`src/rtl/spi_reg_controller_if.sv`:
```
// Host-side request/status bundle for spi_reg_controller.
// The master modport is the host, the slave modport is the controller.
interface spi_reg_controller_if;
  logic       req_valid;
  logic       req_ready;
  logic [6:0] req_addr;
  logic [7:0] req_data;
  logic       done;
  logic       busy;

  modport master (
    output req_valid, req_addr, req_data,
    input  req_ready, done, busy
  );

  modport slave (
    input  req_valid, req_addr, req_data,
    output req_ready, done, busy
  );
endinterface

```
`src/rtl/spi_reg_controller.sv`:
```
// Mode-0 SPI write controller: serializes {1, addr[6:0], data[7:0]} MSB first per host request.
// Optional full-duplex capture of the data byte on cipo when SPI_CTRL_READBACK_EN is defined.
module spi_reg_controller #(
  parameter int CLK_DIV  = 4,
  parameter int CS_SETUP = 4,
  parameter int CS_HOLD  = 4,
  parameter int CS_IDLE  = 4
) (
  input  logic                 clk,
  input  logic                 rst_n,
  spi_reg_controller_if.slave  host,
`ifdef SPI_CTRL_READBACK_EN
  input  logic                 cipo,
  output logic [7:0]           rd_data,
`endif
  output logic                 cs_n,
  output logic                 sclk,
  output logic                 copi
);

  localparam logic [2:0] ST_IDLE     = 3'd0;
  localparam logic [2:0] ST_SETUP    = 3'd1;
  localparam logic [2:0] ST_SHIFT_HI = 3'd2;
  localparam logic [2:0] ST_SHIFT_LO = 3'd3;
  localparam logic [2:0] ST_HOLD     = 3'd4;
  localparam logic [2:0] ST_GAP      = 3'd5;

  // Counters are loaded with duration-1 and the state moves on when they reach zero.
  localparam logic [7:0] SETUP_LD = 8'(CS_SETUP - 1);
  localparam logic [7:0] DIV_LD   = 8'(CLK_DIV - 1);
  localparam logic [7:0] HOLD_LD  = 8'(CS_HOLD - 1);
  localparam logic [7:0] IDLE_LD  = 8'(CS_IDLE - 1);

  logic [2:0]  state_q, state_d;
  logic [7:0]  cnt_q, cnt_d;
  logic [3:0]  bit_q, bit_d;
  logic [15:0] shreg_q, shreg_d;
  logic        done_q, done_d;

  logic accept;
  logic cnt_zero;
  logic frame_active;

  assign accept       = (state_q == ST_IDLE) && host.req_valid;
  assign cnt_zero     = (cnt_q == 8'd0);
  assign frame_active = (state_q == ST_SETUP) || (state_q == ST_SHIFT_HI) ||
                        (state_q == ST_SHIFT_LO) || (state_q == ST_HOLD);

  always_comb begin
    state_d = state_q;
    cnt_d   = cnt_q;
    bit_d   = bit_q;
    shreg_d = shreg_q;
    done_d  = 1'b0;
    case (state_q)
      ST_IDLE: begin
        if (accept) begin
          state_d = ST_SETUP;
          cnt_d   = SETUP_LD;
          bit_d   = 4'd15;
          shreg_d = {1'b1, host.req_addr, host.req_data};
        end
      end
      ST_SETUP: begin
        if (cnt_zero) begin
          state_d = ST_SHIFT_HI;
          cnt_d   = DIV_LD;
        end else begin
          cnt_d = cnt_q - 8'd1;
        end
      end
      ST_SHIFT_HI: begin
        if (cnt_zero) begin
          state_d = ST_SHIFT_LO;
          cnt_d   = DIV_LD;
          // Next bit appears as sclk falls; bit 0 stays on copi through HOLD.
          if (bit_q != 4'd0) begin
            shreg_d = {shreg_q[14:0], 1'b0};
          end
        end else begin
          cnt_d = cnt_q - 8'd1;
        end
      end
      ST_SHIFT_LO: begin
        if (cnt_zero) begin
          if (bit_q == 4'd0) begin
            state_d = ST_HOLD;
            cnt_d   = HOLD_LD;
          end else begin
            state_d = ST_SHIFT_HI;
            cnt_d   = DIV_LD;
            bit_d   = bit_q - 4'd1;
          end
        end else begin
          cnt_d = cnt_q - 8'd1;
        end
      end
      ST_HOLD: begin
        if (cnt_zero) begin
          state_d = ST_GAP;
          cnt_d   = IDLE_LD;
          done_d  = 1'b1;
        end else begin
          cnt_d = cnt_q - 8'd1;
        end
      end
      ST_GAP: begin
        if (cnt_zero) begin
          state_d = ST_IDLE;
        end else begin
          cnt_d = cnt_q - 8'd1;
        end
      end
      default: state_d = ST_IDLE;
    endcase
  end

  always_ff @(posedge clk) begin
    if (!rst_n) begin
      state_q <= ST_IDLE;
      cnt_q   <= 8'd0;
      bit_q   <= 4'd0;
      shreg_q <= 16'd0;
      done_q  <= 1'b0;
    end else begin
      state_q <= state_d;
      cnt_q   <= cnt_d;
      bit_q   <= bit_d;
      shreg_q <= shreg_d;
      done_q  <= done_d;
    end
  end

  assign cs_n           = !frame_active;
  assign sclk           = (state_q == ST_SHIFT_HI);
  assign copi           = frame_active ? shreg_q[15] : 1'b0;
  assign host.req_ready = (state_q == ST_IDLE);
  assign host.busy      = (state_q != ST_IDLE);
  assign host.done      = done_q;

`ifdef SPI_CTRL_READBACK_EN
  logic [7:0] rx_q, rx_d;
  logic [7:0] rd_data_q, rd_data_d;

  // cipo is taken on the last clk of each high phase of the data bits.
  always_comb begin
    rx_d      = rx_q;
    rd_data_d = rd_data_q;
    if (accept) begin
      rx_d = 8'd0;
    end else if ((state_q == ST_SHIFT_HI) && cnt_zero && (bit_q <= 4'd7)) begin
      rx_d = {rx_q[6:0], cipo};
    end
    if ((state_q == ST_HOLD) && cnt_zero) begin
      rd_data_d = rx_q;
    end
  end

  always_ff @(posedge clk) begin
    if (!rst_n) begin
      rx_q      <= 8'd0;
      rd_data_q <= 8'd0;
    end else begin
      rx_q      <= rx_d;
      rd_data_q <= rd_data_d;
    end
  end

  assign rd_data = rd_data_q;
`endif

endmodule

```
`src/flat_wrapper.sv`:
```
// flat-port wrapper written by rule: the top's interface ports become plain ports
module spi_reg_controller_flat 
#(
  parameter int CLK_DIV  = 4,
  parameter int CS_SETUP = 4,
  parameter int CS_HOLD  = 4,
  parameter int CS_IDLE  = 4
)
  (clk, rst_n, cs_n, sclk, copi, host_req_valid, host_req_addr, host_req_data, host_req_ready, host_done, host_busy);
  spi_reg_controller_if host_i ();
  input  logic clk;
  input  logic rst_n;
  output logic cs_n;
  output logic sclk;
  output logic copi;
  input wire logic [$bits(host_i.req_valid)-1:0] host_req_valid;
  input wire logic [$bits(host_i.req_addr)-1:0] host_req_addr;
  input wire logic [$bits(host_i.req_data)-1:0] host_req_data;
  output wire logic [$bits(host_i.req_ready)-1:0] host_req_ready;
  output wire logic [$bits(host_i.done)-1:0] host_done;
  output wire logic [$bits(host_i.busy)-1:0] host_busy;
  assign host_i.req_valid = host_req_valid;
  assign host_i.req_addr = host_req_addr;
  assign host_i.req_data = host_req_data;
  assign host_req_ready = host_i.req_ready;
  assign host_done = host_i.done;
  assign host_busy = host_i.busy;
  spi_reg_controller #(.CLK_DIV(CLK_DIV), .CS_SETUP(CS_SETUP), .CS_HOLD(CS_HOLD), .CS_IDLE(CS_IDLE)) u_core (.clk(clk), .rst_n(rst_n), .host(host_i), .cs_n(cs_n), .sclk(sclk), .copi(copi));
endmodule
```
`config.mk`:
```
export PLATFORM = ihp-sg13g2
export DESIGN_NAME = spi_reg_controller_flat
export DESIGN_NICKNAME = d
export VERILOG_FILES = /design/src/rtl/spi_reg_controller_if.sv /design/src/rtl/spi_reg_controller.sv /design/src/flat_wrapper.sv
export SDC_FILE = /design/constraint.sdc
export NUM_CORES = 1
export LEC_CHECK = 0
export CORE_ASPECT_RATIO = 1.25
export CORE_MARGIN = 20
export CORE_UTILIZATION = 40
export DETAILED_ROUTE_END_ITERATION = 6
export DONT_BUFFER_PORTS = 1
export SLEW_MARGIN = 10
export SYNTH_ARGS = -nofsm -noshare
export SYNTH_HDL_FRONTEND = slang
export SYNTH_SLANG_ARGS = --single-unit
```
`constraint.sdc`:
```
create_clock -name clk -period 1.19 [get_ports clk]
set_input_delay 0.119 -clock clk [delete_from_list [all_inputs] [get_ports clk]]
set_output_delay 0.119 -clock clk [all_outputs]
set_load 0.01 [all_outputs]
```
==> results of run 1 <==
power breakdown:
part / switching (µW) / internal [µW] / total, µW
clock network: 256 / 276 / 532
logic: 310 / 328 / 638
registers: 48.0 / 1600 / 1650
critical path, delay by kind of cell (launching register included):
family	cells	cell delay [ps]
AOI/OAI and AO/OA	1	180
and+or+nand+nor	4	410
DFF	1	190
buffers and inverters	3	260
through the flow:
stage | instances | power, µW | setup TNS [ps] | setup WS, ps | hold WS, ps
after CTS | 279 | 2711 | 0 | 1.409 | 0.1141
final | 282 | 2821 | 0 | 30.36 | 7.328
after global routing | 282 | 2950 | -670.3 | -51.97 | 0.1017
after detailed placement | 266 | 2159 | -225.2 | -62.68 | 222.9
after global placement | 264 | 2142 | 0 | 52.92 | 221.4
after floorplan | 249 | 2071 | 0 | 73.42 | 219.4
state kept, by name, indices dropped and copies added, names as in the netlist:
name              cells
u_core.state_q        3
u_core.bit_q          4
u_core.host.done      1
u_core.shreg_q       16
u_core.cnt_q          8
cell type report:
class                           instances  area (µm²)  share of cell area [%]
Clock buffer                            9       130.6                   3.155
Inverter                               13       72.58                   1.753
Multi-Input combinational cell        156        1658                   40.05
Sequential cell                        32        1569                   37.91
Tie cell                               32       232.2                   5.609
Timing Repair Buffer                   40       477.2                   11.52
timing repair:
| action | 4_1_cts | 5_1_grt |
|---|---|---|
| endpoints found under the setup margin | 9 | 19 |
| hold endpoints to repair | 7 | 0 |
| cloned | 0 | 0 |
| pin swaps | 3 | 9 |
| hold buffers | 2 | 0 |
| resized for setup | 6 | 37 |
| setup buffers | 2 | 5 |
placed cells by master (no fill, tap or decap), types with 2 or more instances in the layout:
cell           instances
buf_8                  4
nor2b_2               10
nor3_1                13
dlygate4sd3_1          2
buf_16                 2
o21ai_1               20
dfrbpq_1              31
buf_1                 20
nand2_1               18
nand3_1                5
nor2b_1                5
nand2b_1               3
a21oi_1               16
buf_4                 10
a22oi_1                2
inv_1                 12
nor2_1                22
and4_1                 3
nor2_2                 3
buf_2                 11
nor3_2                 9
and3_1                 2
tiehi                 32
mux2_1                14
or3_1                  2
per-layer routing:
layer	vias to the layer above	wire (µm)	GRT usage (%)
Metal1	865	-	-
Metal4	0	89	0
Metal2	695	3634	14.38
Metal3	21	2491	7.062
Metal5	-	0	0
final timing paths:
| check | start | endpoint | slack, ps | cells after the start |
|---|---|---|---|---|
| setup / recovery | u_core.cnt_q[1] | u_core.shreg_q[12] | 30 | 8 |
| hold / removal | rst_n | u_core.shreg_q[0] | 7 | 2 |
| setup reg to reg | u_core.cnt_q[1] | u_core.shreg_q[12] | 30 | 8 |
| hold reg to reg | u_core.cnt_q[7] | u_core.cnt_q[7] | 300 | 1 |
cell families (layout without fill, tap and decap cells):
family	after synthesis	in the layout	synth area share, %
compound gates	40	40	10.85
xor+xnor	1	1	0.4235
other cells	1	32	0.2118
simple gates	101	101	26.47
flops	32	32	45.74
mux	14	14	7.411
buf+inv	29	62	8.894
==> results by group, run 1 <==
Setup path
  – Arr. time, crit path: 1260 ps
  – Endpoint class of the critical path: flip-flop
  – Setup CP Type: flip-flop to flip-flop
  – Critical path's slowest cell: dfrbpq_1
  – CP max stage delay: 190 ps
  – Cell Chain, Critical Path: nor3_2 > nand3_1 > o21ai_1 > buf_8 > buf_16 > buf_16 > nor2b_2 > nor3_2
  – Worst EP required: 1290 ps
  – Crit start category: flip-flop
  – Crit path max fanout: 8

Die
  – DIE AREA: 17620 µm²
  – Die Ht: 143.5 µm
  – FP Rows: 26
  – Initial Utilization: 42.24%
  – Die W: 122.8 µm
  – # IOs: 24
  – Num tapcells: 0
  – Core Region: 8114 µm²

Clocking
  – Root buf cell: buf_4
  – Clk sink count: 32
  – CTS tree: done
  – Num CTS Buffers: 9
  – CTS clk-pin slew, worst paths: 40 ps
  – Worst skew pair latency: 220 ps
  – H-tree depth: 3
  – Clock buffer depth: 2

Detailed routing
  – Final WL: 6215 µm
  – Antenna Nets Post-Route: 0
  – Via density: 5.606
  – Vias: 1581
  – # DRC: 0
  – Initial drt markers: 69
  – Post-DR wirelength/cell: 22.04 µm
  – Pre-antenna DRT Iters: 4

Outcome
  – Status: complete, no violations

Yosys
  – Unique cell type count in the Yosys netlist: 29
  – Yosys warns: 1
  – Synth cell count leaders: dfrbpq_1 (32), nor2_1 (24), nor3_1 (20), o21ai_1 (20), nand2_1 (18)
  – Most common cell in the netlist: dfrbpq_1
  – Share of the synthesized area in the top cell type: 45.74%
  – Avg Cell Area, Syn: 15.72 µm²
  – Syn Std Cell Area: 3427 µm²
  – Post-synthesis sequential area ratio: 45.74%
  – Post-synth top flop: dfrbpq_1
  – Cells after synthesis: 218
  – Yosys reg bits: 32
  – Synth area leaders: dfrbpq_1 (46%), mux2_1 (7.4%), nor3_1 (5.3%)
  – Synth area leader: dfrbpq_1

Cells and area
  – Final #Nets: 302
  – Final core occ: 51.03%
  – Fraction of layout instances using a drive strength above 1: 19.50%
  – Ant. Diodes: 0
  – Fillers: 489
  – Area Overhead vs Synth: 20.80%
  – Final Cell Area: 4140 µm²

Global routing
  – Pin count of the biggest net entering global routing: 9
  – Antenna violations before repair: 0
  – Total congestion overflow: 0
  – All-Layer GR Usage: 5.073%
  – First-pass GRT wire length: 9698 µm
  – Vias in the first global route: 1549

Timing
  – Fmax achieved: 862.3 MHz
  – Tcrit/Tclk final: 97.45%
  – Least-Margin Pin Slew: 191.9 ps
  – Endpoints failing setup: 0
  – Max Transition Viols Final: 0
  – RSZ-0062 raised after global routing: true
  – Final hold vios: 0
  – Slew margin rel.: 92.35%
  – Post-Route Skew: 5.610 ps
  – Max-fanout violation count: 0
  – Final min period: 1160 ps

Placed design
  – IO Port Bufs: 0
  – DP HPWL: 4600 µm
  – Placed cell area: 3701 µm²
  – GPL Wtd Cong: 0.4923

Power
  – Lkg Pwr: 0.2670 µW
  – PwrDens: 681.4 nW/µm²
  – Peak VDD IR: 0.007346 V

Run
  – Max-cap violations: 0

Hold path
  – Class of the worst hold path: primary input to flip-flop
Power figures use the tool's default switching activity.
==> run 2, diff against run 1 <==
--- a/config.mk
+++ b/config.mk
@@ -6,8 +6,8 @@
 export NUM_CORES = 1
 export LEC_CHECK = 0
 export CORE_ASPECT_RATIO = 1.25
-export CORE_MARGIN = 20
 export CORE_UTILIZATION = 40
+export CTS_BUF_LIST = sg13g2_buf_16
 export DETAILED_ROUTE_END_ITERATION = 6
 export DONT_BUFFER_PORTS = 1
 export SLEW_MARGIN = 10
==> results by group, run 2 (synthesis results as in run 1) <==
Cells and area
  – Top reg by flops: u_core.shreg_q
  – Ant. Diodes: 0 (unchanged)
  – Final #Nets: 296 (-2.0%)
  – Area Overhead vs Synth: 24.35%
  – Fillers: 495 (+1.2%)
  – Fraction of layout instances using a drive strength above 1: 17.75% (-1.7 points)
  – Commonest non-fill, non-tap cell in the layout: tiehi
  – Final core occ: 50.88% (-0.15 points)
  – Most frequent cells in the layout: tiehi (32), dfrbpq_1 (29), nor2_1 (22), buf_1 (22), o21ai_1 (20)
  – Max FFs per register: 16 (unchanged)
  – Largest regs: u_core.shreg_q x16, u_core.cnt_q x8, u_core.bit_q x4

Detailed routing
  – Final WL: 5852 µm (-5.8%)
  – Antenna Nets Post-Route: 0 (unchanged)
  – Vias: 1587 (+0.38%)
  – Pre-antenna DRT Iters: 4 (unchanged)
  – Via density: 5.750 (+2.6%)
  – Post-DR wirelength/cell: 21.20 µm (-3.8%)
  – # DRC: 0 (unchanged)
  – Initial drt markers: 119 (+72%)

Global routing
  – First-pass GRT wire length: 9381 µm (-3.3%)
  – All-Layer GR Usage: 5.269% (+0.20 points)
  – Pin count of the biggest net entering global routing: 15 (+6)
  – Total congestion overflow: 0 (unchanged)
  – Vias in the first global route: 1574 (+1.6%)
  – Antenna violations before repair: 0 (unchanged)

Power
  – Lkg Pwr: 0.2810 µW (+5.3%)
  – Clock network power share: 40.0% (+21 points)
  – Peak VDD IR: 0.01232 V (+68%)
  – Internal power: 2976 µW (+35%)
  – PwrDens: 866.5 nW/µm² (+27%)
  – Combinational power share: 15.4% (-7.2 points)
  – Final Power: 3693 µW (+31%)
  – Reg power frac: 44.7% (-14 points)
  – Psw: 716.9 µW (+17%)
  – Net Sw Frac: 19.41% (-2.3 points)

Clocking
  – H-tree depth: 3 (unchanged)
  – CTS clk-pin slew, worst paths: 20 ps (-20 ps)
  – CTS tree: done
  – Clk sink count: 32 (unchanged)
  – Worst skew pair latency: 160 ps (-60 ps)
  – Root buf cell: buf_16
  – Clock buffer depth: 2 (unchanged)
  – Hold buffer count at cts: 0 (-2)
  – Num CTS Buffers: 9 (unchanged)

Die
  – Core Region: 8377 µm² (+3.2%)
  – Die W: 117.8 µm (-4.1%)
  – # IOs: 24 (unchanged)
  – Initial Utilization: 40.91% (-1.3 points)
  – FP Rows: 27 (+3.8%)
  – DIE AREA: 16310 µm² (-7.4%)
  – Num tapcells: 0 (unchanged)
  – Die Ht: 138.5 µm (-3.5%)

Setup path
  – Setup CP Type: flip-flop to flip-flop
  – Endpoint class of the critical path: flip-flop
  – Crit path max fanout: 4 (-4)
  – Worst EP required: 1220 ps (-70 ps)
  – Crit start category: flip-flop
  – Arr. time, crit path: 1140 ps (-120 ps)

Timing
  – Max-fanout violation count: 0 (unchanged)
  – Final min period: 1110 ps (-49.20 ps)
  – WHS: 53.08 ps (+45.75 ps)
  – Tcrit/Tclk final: 93.31% (-4.1 points)
  – RSZ-0062 raised after global routing: true
  – Fmax achieved: 900.5 MHz (+4.4%)
  – Max Transition Viols Final: 0 (unchanged)
  – Least-Margin Pin Slew: 215.4 ps (+23.55 ps)
  – Final hold vios: 0 (unchanged)
  – Slew margin rel.: 91.41% (-0.94 points)
  – Post-Route Skew: 4.121 ps (-1.489 ps)
  – Endpoints failing setup: 0 (unchanged)

Placed design
  – GPL Wtd Cong: 0.4835 (-1.8%)
  – DP HPWL: 4407 µm (-4.2%)
  – IO Port Bufs: 0 (unchanged)

Outcome
  – Status: complete, no violations

Run
  – Max-cap violations: 0 (unchanged)

Hold path
  – Class of the worst hold path: primary input to flip-flop
==> run 2: changes by cell type in the layout (fill, tap and decap cells not counted), sizes merged <==
cell,change
buf,-4
dlygate4sd3,-2
==> run 2: path summary, 6_finish.rpt <==
check                                        start                  to  slack (ps)  cells past startpoint
worst min-delay path                         rst_n     u_core.cnt_q[1]          50                      1
worst max register to register     u_core.cnt_q[4]     u_core.bit_q[3]          80                      7
worst min register to register  u_core.shreg_q[15]  u_core.shreg_q[15]         290                      2
worst max-delay path               u_core.cnt_q[4]     u_core.bit_q[3]          80                      7
==> run 2: layout make-up <==
class	count	area, µm²	share of cell area [%]
tie cells	32	232.2	5.449
flip-flops and latches	32	1573	36.91
clock buffers	9	408.2	9.579
inverters	13	72.58	1.703
multi-input cells	156	1647	38.65
repair buffers	34	328.4	7.705
==> run 2: power groups by stage <==
stage	Sequential, µW	Clock [µW]	Combinational (µW)
finish	1650	1480	568
global route	1660	1550	627
CTS	1650	1500	488
detailed placement	1660	0	484
global placement	1660	0	479
floorplan	1650	0	422
==> run 2: layer usage <==
metal	GRT usage, %	vias to the layer above	routed length [µm]
Metal5	0	-	0
Metal4	0.02889	0	152
Metal3	7.229	35	2410
Metal2	14.76	698	3289
Metal1	-	854	-
==> run 2: repair_timing <==
item | in CTS | in global routing
endpoints found under the setup margin | 0 | 26
setup buffers | 0 | 2
resized for setup | 0 | 33
==> run 2: per-stage QoR <==
stage	TNS, ps	instances	instance area, µm²	setup slack [ps]
6_report	0	276	4262	79.56
5_1_grt	-177.9	276	4262	-31.99
4_1_cts	0	274	4088	1.600
3_5_place_dp	0	265	3680	19.26
3_3_place_gp	0	265	3680	53.66
2_1_floorplan	0	249	3652	73.42
==> run 2: critical path, stage by stage (launching register included) <==
cell	delay, ps
dfrbpq_2	190
nor3_2	120
nand3_1	130
buf_2	120
buf_4	80
or4_2	240
nand2_1	50
a21oi_1	60
==> run 3, diff against run 2 <==
--- a/config.mk
+++ b/config.mk
@@ -5,6 +5,8 @@
 export SDC_FILE = /design/constraint.sdc
 export NUM_CORES = 1
 export LEC_CHECK = 0
+export ABC_AREA = 1
+export CAP_MARGIN = 20
 export CORE_ASPECT_RATIO = 1.25
 export CORE_UTILIZATION = 40
 export CTS_BUF_LIST = sg13g2_buf_16
==> results by group, run 3 <==
Outcome
  – Status: complete, but fails checks
  – Failing checks: setup timing

Cells and area
  – Largest regs: u_core.shreg_q x16, u_core.cnt_q x8, u_core.bit_q x4
  – Area Overhead vs Synth: 29.32%
  – Fraction of layout instances using a drive strength above 1: 12.11% (-5.6 points)
  – Ant. Diodes: 0 (unchanged)
  – Final #Nets: 368 (+24%)
  – Top reg by flops: u_core.shreg_q
  – Max FFs per register: 16 (unchanged)
  – Most frequent cells in the layout: nand2_1 (58), buf_1 (39), nor2_1 (36)
  – Commonest non-fill, non-tap cell in the layout: nand2_1

Die
  – Num tapcells: 0 (unchanged)
  – Die Ht: 140.2 µm (+1.2%)
  – Die W: 119.1 µm (+1.1%)
  – Initial Utilization: 41.53% (+0.61 points)
  – Core Region: 8524 µm² (+1.8%)
  – FP Rows: 27 (unchanged)
  – # IOs: 24 (unchanged)
  – DIE AREA: 16700 µm² (+2.4%)

Global routing
  – First-pass GRT wire length: 9676 µm (+3.1%)
  – All-Layer GR Usage: 5.273% (about the same)
  – Antenna violations before repair: 0 (unchanged)
  – Pin count of the biggest net entering global routing: 24 (+9)
  – Vias in the first global route: 1708 (+8.5%)
  – Total congestion overflow: 0 (unchanged)

Clocking
  – CTS clk-pin slew, worst paths: 20 ps (about the same)
  – Worst skew pair latency: 160 ps (about the same)
  – Root buf cell: buf_16
  – H-tree depth: 3 (unchanged)
  – Hold buffer count at cts: 0 (unchanged)
  – Clock buffer depth: 2 (unchanged)
  – CTS tree: done
  – Num CTS Buffers: 9 (unchanged)
  – Clk sink count: 32 (unchanged)

Yosys
  – Synth cell count leaders: nand2_1 (66), nor2_1 (37), dfrbpq_1 (32)
  – Synth area leader: dfrbpq_1
  – Share of the synthesized area in the top cell type: 44.28% (-1.5 points)
  – Most common cell in the netlist: nand2_1
  – Synth area leaders: dfrbpq_1 (44%), nand2_1 (14%), nor2b_1 (7.7%)
  – Yosys warns: 1 (unchanged)
  – Post-synthesis sequential area ratio: 44.28% (-1.5 points)
  – Cells after synthesis: 270 (+24%)
  – Unique cell type count in the Yosys netlist: 25 (-14%)
  – Yosys reg bits: 32 (unchanged)
  – Syn Std Cell Area: 3540 µm² (+3.3%)
  – Post-synth top flop: dfrbpq_1
  – Avg Cell Area, Syn: 13.11 µm² (-17%)

Timing
  – Max Transition Viols Final: 0 (unchanged)
  – RSZ-0062 raised after global routing: true
  – Final hold vios: 0 (unchanged)
  – WHS: 47.36 ps (-5.720 ps)
  – Endpoints failing setup: 1 (+1)
  – Final min period: 1208 ps (+97.96 ps)
  – Tcrit/Tclk final: 101.5% (+8.2 points)
  – Max-fanout violation count: 0 (unchanged)
  – Setup ws final: -18.40 ps (-97.96 ps)
  – Post-Route Skew: 1.378 ps (-2.743 ps)
  – Fmax achieved: 827.5 MHz (-8.1%)
  – Least-Margin Pin Slew: 173.5 ps (-41.96 ps)
  – Slew margin rel.: 93.08% (+1.7 points)

Power
  – Lkg Pwr: 0.2668 µW (-5.1%)
  – PwrDens: 1144 nW/µm² (+32%)
  – Peak VDD IR: 0.008085 V (-34%)

Setup path
  – Setup CP Type: flip-flop to flip-flop
  – Worst EP required: 1230 ps (about the same)
  – Endpoint class of the critical path: flip-flop
  – Crit start category: flip-flop
  – Crit path max fanout: 8 (+4)
  – Arr. time, crit path: 1250 ps (+110 ps)

Placed design
  – GPL Wtd Cong: 0.4782 (-1.1%)
  – IO Port Bufs: 0 (unchanged)
  – Setup WS pre-CTS: -29.08 ps (-48.35 ps)
  – DP HPWL: 4517 µm (+2.5%)

Detailed routing
  – Pre-antenna DRT Iters: 4 (unchanged)
  – # DRC: 0 (unchanged)
  – Antenna Nets Post-Route: 0 (unchanged)
  – Via density: 4.865 (-15%)
  – Vias: 1727 (+8.8%)
  – Post-DR wirelength/cell: 16.80 µm (-21%)
  – Initial drt markers: 67 (-44%)
  – Final WL: 5965 µm (+1.9%)

Run
  – Max-cap violations: 0 (unchanged)

Hold path
  – Class of the worst hold path: primary input to flip-flop
[run 3: cell types whose count changed in the layout (fill, tap and decap cells not counted), sizes merged, moves of 14 or more]
cell	change
inv	+15
nand2	+50
nor3	-15
buf	+15
nor2b	+15
mux2	-14
o21ai	-15
[run 3: cells by family after synthesis]
kind of cell | count (synthesis) | share of synthesized area [%]
xor+xnor | 4 | 1.640
compound gates | 30 | 7.688
buf+inv | 32 | 7.022
other cells | 1 | 0.2050
flops | 32 | 44.28
simple gates | 171 | 39.16
[run 3: final timing paths]
check                    startpoint           endpoint  slack, ps  cells after the start
setup / recovery    u_core.cnt_q[0]    u_core.cnt_q[3]        -20                     10
hold / removal                rst_n  u_core.shreg_q[6]         50                      2
setup reg to reg    u_core.cnt_q[0]    u_core.cnt_q[3]        -20                     10
hold reg to reg   u_core.shreg_q[4]  u_core.shreg_q[4]        300                      2
[run 3: cell type report]
type | instances | area [µm²]
fill | 518 | 3946
multi-input combinational | 205 | 1796
sequential | 32 | 1571
timing repair buffer | 49 | 413.7
clock buffer | 9 | 408.2
tie | 32 | 232.2
inverter | 21 | 117.9
clock inverter | 7 | 38.10
[run 3: timing repair]
action	in CTS	in global routing
setup buffers	0	5
cloned	0	0
endpoints found under the setup margin	19	34
resized for setup	5	23
pin swaps	0	9
[run 3: report_power, final]
group | switching (µW) | total (µW) | internal, µW
Clock | 406 | 1520 | 1110
Combinational | 898 | 1720 | 821
Sequential | 111 | 2000 | 1890
[run 3: metal layers]
| metal | routed length, µm | GRT usage [%] |
|---|---|---|
| Metal5 | 0 | 0 |
| Metal2 | 3267 | 13.35 |
| Metal4 | 144 | 0 |
| Metal3 | 2553 | 8.303 |
[run 3: through the flow]
stage	total power (µW)	util, %	instance area (µm²)	setup TNS, ps	instances
after floorplan	3074	-	3767	-50.58	301
after global placement	3490	46.45	3959	-3.765	334
after detailed placement	3507	46.45	3959	-275.8	334
after CTS	5072	51.92	4425	0	350
after global routing	5557	53.70	4578	-3099	355
final	5239	53.70	4578	-18.40	355
[run 3: critical path: stages, from the launching register on]
cell	delay [ps]
dfrbpq_2	180
nor2_2	70
nand4_1	140
nor3_2	120
buf_1	100
nand3_1	100
nand2_2	110
buf_1	100
nand2_1	40
nor2b_1	70
nor2b_1	40
